### src/rtl/sorter_defs.sv
// ---------------------------------------------------------------------------
// sorter_defs
//   Shared definitions for the sorter_pipe sorting network.
//   - SORT_ASC / SORT_DESC : values of the per-vector direction bit
//   - elem_off()           : element index -> bit offset in a packed vector
//   - key_mask()           : mask keeping bits [w-1:approx_bits] of an element
//                            (elements up to MAX_W bits wide)
// ---------------------------------------------------------------------------
package sorter_defs;

  localparam logic SORT_ASC  = 1'b0;
  localparam logic SORT_DESC = 1'b1;

  localparam int unsigned MAX_W = 64;

  function automatic int unsigned elem_off(input int unsigned idx, input int unsigned w);
    return idx * w;
  endfunction

  function automatic logic [MAX_W-1:0] key_mask(input int unsigned w,
                                                input int unsigned approx_bits);
    logic [MAX_W-1:0] m;
    m = '1;
    if (w < MAX_W) m = (MAX_W'(1) << w) - MAX_W'(1);
    m = m & ~((MAX_W'(1) << approx_bits) - MAX_W'(1));
    return m;
  endfunction

endpackage

### src/rtl/sorter_cmp_swap.sv
// ---------------------------------------------------------------------------
// sorter_cmp_swap
//   Combinational compare-exchange cell of the odd-even transposition network.
//   Only key bits [W-1:APPROX_BITS] take part in the comparison; equal keys
//   never swap, which keeps the whole network stable.
// Ports:
//   a, b    in  W  elements at the lower / higher index of the pair
//   dir     in  1  SORT_ASC or SORT_DESC
//   lo_idx  out W  element placed at the lower index
//   hi_idx  out W  element placed at the higher index
// ---------------------------------------------------------------------------
module sorter_cmp_swap
  import sorter_defs::*;
#(
  parameter int W           = 8,
  parameter int APPROX_BITS = 0
) (
  input  logic [W-1:0] a,
  input  logic [W-1:0] b,
  input  logic         dir,
  output logic [W-1:0] lo_idx,
  output logic [W-1:0] hi_idx
);

  localparam logic [W-1:0] KEY_MASK = W'(key_mask(W, APPROX_BITS));

  logic [W-1:0] key_a;
  logic [W-1:0] key_b;
  logic         swap;

  always_comb begin
    key_a = a & KEY_MASK;
    key_b = b & KEY_MASK;
    swap  = 1'b0;
    case (dir)
      SORT_ASC:  swap = (key_a > key_b);
      SORT_DESC: swap = (key_a < key_b);
      default:   swap = 1'b0;
    endcase
    lo_idx = swap ? b : a;
    hi_idx = swap ? a : b;
  end

endmodule

### src/rtl/sorter_pipe.sv
// ---------------------------------------------------------------------------
// sorter_pipe
//   Fully pipelined odd-even transposition sorter for N unsigned W-bit
//   elements. Round r compares pairs (j, j+1) with j of the same parity as r
//   and registers its result in stage r; an output register follows the last
//   stage, so a vector sampled at edge t is presented after edge t+N.
//   The direction bit and valid bit travel with each vector. enable=0 freezes
//   every register (inputs presented during a stall are dropped).
// Ports:
//   clk        in   1    rising-edge clock
//   rst        in   1    asynchronous reset, active-high
//   enable     in   1    global advance
//   in_valid   in   1    sortIn/dir carry a vector
//   dir        in   1    0 = ascending, 1 = descending
//   sortIn     in   N*W  element i at bits [i*W +: W]
//   out_valid  out  1    sortOut/median hold a new result this cycle
//   sortOut    out  N*W  sorted vector, same packing as sortIn
//   median     out  W    element floor(N/2) of the sorted vector
// ---------------------------------------------------------------------------
module sorter_pipe
  import sorter_defs::*;
#(
  parameter int N           = 9,
  parameter int W           = 8,
  parameter int APPROX_BITS = 0
) (
  input  logic           clk,
  input  logic           rst,
  input  logic           enable,
  input  logic           in_valid,
  input  logic           dir,
  input  logic [N*W-1:0] sortIn,
  output logic           out_valid,
  output logic [N*W-1:0] sortOut,
  output logic [W-1:0]   median
);

  // Pair slots per round; the odd rounds of an even N use one slot fewer.
  localparam int          NP      = N / 2;
  localparam int unsigned MED_OFF = elem_off(N / 2, W);

  logic [N*W-1:0] round_in  [N];
  logic [W-1:0]   pair_lo   [N][NP];
  logic [W-1:0]   pair_hi   [N][NP];

  logic [N*W-1:0] stage_d   [N];
  logic [N*W-1:0] stage_q   [N];
  logic           vld_d     [N];
  logic           vld_q     [N];
  logic           dir_d     [N];
  logic           dir_q     [N];

  logic           out_valid_d;
  logic           out_valid_q;
  logic [N*W-1:0] sort_out_d;
  logic [N*W-1:0] sort_out_q;
  logic [W-1:0]   median_d;
  logic [W-1:0]   median_q;

  // Round inputs: round 0 takes the input bus, round r takes stage r-1.
  always_comb begin
    round_in[0] = sortIn;
    vld_d[0]    = in_valid;
    dir_d[0]    = dir;
    for (int r = 1; r < N; r++) begin
      round_in[r] = stage_q[r-1];
      vld_d[r]    = vld_q[r-1];
      dir_d[r]    = dir_q[r-1];
    end
  end

  for (genvar r = 0; r < N; r++) begin : g_round
    for (genvar p = 0; p < NP; p++) begin : g_pair
      localparam int J = 2 * p + (r % 2);
      if (J + 1 < N) begin : g_cs
        sorter_cmp_swap #(
          .W           (W),
          .APPROX_BITS (APPROX_BITS)
        ) u_cmp_swap (
          .a      (round_in[r][elem_off(J, W) +: W]),
          .b      (round_in[r][elem_off(J + 1, W) +: W]),
          .dir    (dir_d[r]),
          .lo_idx (pair_lo[r][p]),
          .hi_idx (pair_hi[r][p])
        );
      end else begin : g_idle
        assign pair_lo[r][p] = '0;
        assign pair_hi[r][p] = '0;
      end
    end
  end

  // Elements not covered by a pair in this round pass straight through.
  always_comb begin
    for (int r = 0; r < N; r++) begin
      stage_d[r] = round_in[r];
      for (int p = 0; p < NP; p++) begin
        if (2 * p + (r % 2) + 1 < N) begin
          stage_d[r][elem_off(2 * p + (r % 2), W) +: W]     = pair_lo[r][p];
          stage_d[r][elem_off(2 * p + (r % 2) + 1, W) +: W] = pair_hi[r][p];
        end
      end
    end
  end

  // Output register reloads only from a valid last stage; bubbles leave the
  // previous result on sortOut/median.
  always_comb begin
    out_valid_d = vld_q[N-1];
    sort_out_d  = vld_q[N-1] ? stage_q[N-1] : sort_out_q;
    median_d    = sort_out_d[MED_OFF +: W];
  end

  // ---- stage 0..N-1 registers and output register ----
  always_ff @(posedge clk or posedge rst) begin
    if (rst) begin
      for (int r = 0; r < N; r++) begin
        stage_q[r] <= '0;
        vld_q[r]   <= 1'b0;
        dir_q[r]   <= SORT_ASC;
      end
      out_valid_q <= 1'b0;
      sort_out_q  <= '0;
      median_q    <= '0;
    end else if (enable) begin
      for (int r = 0; r < N; r++) begin
        stage_q[r] <= stage_d[r];
        vld_q[r]   <= vld_d[r];
        dir_q[r]   <= dir_d[r];
      end
      out_valid_q <= out_valid_d;
      sort_out_q  <= sort_out_d;
      median_q    <= median_d;
    end
  end

  assign out_valid = out_valid_q;
  assign sortOut   = sort_out_q;
  assign median    = median_q;

endmodule

### config.mk
export PLATFORM = asap7
export DESIGN_NAME = sorter_pipe
export DESIGN_NICKNAME = d
export VERILOG_FILES = /design/src/rtl/sorter_defs.sv /design/src/rtl/sorter_cmp_swap.sv /design/src/rtl/sorter_pipe.sv
export SDC_FILE = /design/constraint.sdc
export NUM_CORES = 2
export LEC_CHECK = 0
export BUFFER_PORTS_ARGS = -buffer_cell BUFx2_ASAP7_75t_R
export CORE_UTILIZATION = 50
export CORNER = BC
export DETAILED_ROUTE_END_ITERATION = 7
export GPL_ROUTABILITY_DRIVEN = 1
export PLACE_DENSITY = 0.72
export REMOVE_ABC_BUFFERS = 1
export SLEW_MARGIN = 15
export SYNTH_ARGS = -nofsm -noshare
export SYNTH_HDL_FRONTEND = slang
export SYNTH_SLANG_ARGS = --single-unit
### constraint.sdc
# times in ps, capacitances in fF
create_clock -name clk -period 2000 [get_ports clk]
set_clock_uncertainty 10 [all_clocks]
set_input_delay 400 -clock clk [delete_from_list [all_inputs] [get_ports clk]]
set_output_delay 400 -clock clk [all_outputs]
set_load 2 [all_outputs]
==> impl_metrics.tcl <==
set metrics [dict create \
    wl_m3_um 6610 \
    fin_cells 4913 \
    slew_violations 0 \
    area_growth_pct 6.83 \
    leakagePower_nw 347 \
    drtAntennaViolNets 0 \
    timing.final.ws_setup_ps 1068 \
    cp_data_arrival_time_ps 979 \
    synth_comb_area_leader "compound AO/OA/AOI/OAI gates" \
    routed_wl_um 12900 \
    ys_ff_latch 738 \
    vias 43600 \
    cts_setup_buffers 0 \
    end_kind "register" \
    cts_sinks 738 \
    yosysWarnings 1 \
    timing.fmax_mhz 1070 \
    drv_cap 0 \
    min-delay-start "vld_d[4]" \
    gp_congestion 0.555 \
    worst-path-max-fanout 130 \
    crit_start "enable" \
    p_per_area_nw_per_um2 3710 \
    die_w_um 38.6 \
    crit_type "input pin to register" \
    grt_max_degree 168 \
    max_slew_margin_pct 22.6 \
    ir_worst_vdd_uv 1170 \
    synthCells 3941 \
    ctsHoldBuffers 0 \
    path_clk_slew_ps 14 \
    clk_path_buf_depth 3 \
    setup_viol 0 \
    period_minus_slack_ps 932 \
    grt_pass1_wl_um 20400 \
    hold_path.class "register to register" \
    dp_hpwl_um 8360 \
    worstMarginPinSlew_ps 248 \
    vias_per_cell 8.88 \
    dieArea_um2 1490 \
    worstSetupStartpointType "input pin" \
    drt_pass1_iterations 4 \
    tns_ps 0 \
    die_h_um 38.6 \
    rsz0062_at_grt "no" \
    drt_iter0_drc 2016 \
    synthSimpleGateAreaFrac_pct 7.50 \
    drc 0 \
    place_area_um2 699 \
    synth_area_per_cell_um2 0.170 \
    fin_area_um2 717 \
    layout-drive-gt1-share_pct 31.3 \
    rr_startpoint "round_in[566]" \
    syn_area_um2 671 \
    grt-ovfl-total 0 \
    fin_nets 4621 \
    hold_viol_final 0 \
    synth.distinct_cells 40 \
    initial_core_util_pct 50.3 \
    synth_fa_ha_area_share_pct 0.548 \
    hold_slack_ps 27.6 \
    wl_per_cell_um 2.62 \
    root_buffer "BUFx8" \
    diodes 0 \
    boundaryPins 158 \
    layout_common_cells "DFFASRHQNx1, TIEHIx1, OA211x2" \
    htree_levels 2 \
    num_rows 135 \
    cts_tree "done" \
    synth-compound-area-share_pct 37.3 \
    numPortBuffers 157 \
    cts_buffers 40 \
    status "complete, no violations" \
    dp.cells 4836 \
    cts.repair.resized 0 \
    wl_m2_um 5050 \
    synth_xor_area_share_pct 5.93 \
    grt_usage_pct 10.1 \
    core_area_um2 1330 \
    grt_pass1_vias 38400 \
    ys_seq_area_share_pct 41.7 \
    clkLatencyLatePin_ps 80 \
    worstPathRequired_ps 2047 \
    m4RoutedLength_um 1020 \
    pre_cts_slack_ps 1074 \
    finalCritPeriodShare_pct 46.6 \
]
-- cells by family (layout without fill, tap and decap cells) --
logic type      Yosys count  in the layout
simple gates            463            463
other cells               1            738
xor+xnor                248            248
fa+ha+maj                28             28
flops                   738            738
buf+inv                 791            688
compound gates         1672           1672
-- cell usage after synthesis, drive strengths merged --
cell type / number / area (µm²)
AO22: 11 / 1.44
AOI22: 81 / 11.8
OA211: 589 / 68.7
OA22: 31 / 4.52
OAI21: 35 / 4.08
MAJ: 28 / 3.67
AND2: 61 / 5.34
NOR2: 11 / 0.962
AO21: 39 / 3.41
AOI221: 565 / 115
AOI21: 108 / 12.6
OR2: 34 / 2.97
BUF: 362 / 28.3
DFFASRHQN: 738 / 280
XOR2: 216 / 34.6
AO32: 21 / 2.45
OR4: 5 / 0.510
OAI22: 1 / 0.146
OR3: 10 / 0.875
AO221: 43 / 6.27
AO211: 29 / 6.77
AO31: 1 / 0.233
NAND2: 144 / 12.6
OA31: 4 / 0.875
NAND3: 4 / 0.642
TIEHI: 1 / 0.0437
OR5: 31 / 3.62
AND3: 95 / 8.31
NOR3: 62 / 13.9
INV: 429 / 18.8
XNOR2: 32 / 5.13
AND4: 6 / 0.612
OA21: 114 / 11.6
-- report_power, final --
group          total [mW]  leakage, nW  internal (mW)  switching (mW)
Combinational        1.12          239          0.535           0.582
Clock               0.409         15.5          0.208           0.202
Sequential           1.13         93.3          0.824           0.309
-- final cells by class --
cell class                 instances  area, µm²
fill                            6398        616
tap                              338       9.86
inverter                         429       18.9
clock inverter                    19       1.90
timing repair buffer             186       15.6
multi-input combinational       2411        344
tie                              738       32.3
clock buffer                      54       14.4
sequential                       738        280
-- registers in the layout, indices dropped and copies added, names as in the netlist --
signal       cells
round_in       576
stage_q         72
sortOut         64
dir_d            8
median           8
vld_d            8
out_valid        1
out_valid_d      1
-- layer usage --
metal	vias up	track usage, %	share of wire [%]
M4	147	1.29	7.9
M1	15500	-	-
M7	-	0	0
M3	2350	20.6	51
M5	0	1.26	1.5
M2	25700	26.2	39
M6	0	0	0
-- worst max-delay path: stages --
cell      delay [ps]
BUFx8             21
INVx6             60
BUFx16f           39
BUFx6f            40
BUFx3             68
BUFx6f            44
NOR3x1            84
AOI221x1          22
-- stage by stage --
stage | utilization (%) | total power [mW]
2_1_floorplan | - | 2.18
3_3_place_gp | 52.5 | 2.24
3_5_place_dp | 52.5 | 2.26
4_1_cts | 53.7 | 2.66
5_1_grt | 53.8 | 2.75
6_report | 53.8 | 2.66
-- final timing paths --
kind | to | slack, ps | cells past startpoint
setup / recovery | round_in[67] | 1068 | 8
hold / removal | vld_d[4] | 28 | 1
setup reg to reg | round_in[502] | 1650 | 7
hold reg to reg | vld_d[4] | 28 | 1
max in group asynchronous | stage_q[5] | 1327 | 6
min in group asynchronous | round_in[500] | 332 | 2
No activity file was read; power rests on OpenSTA's default activity.
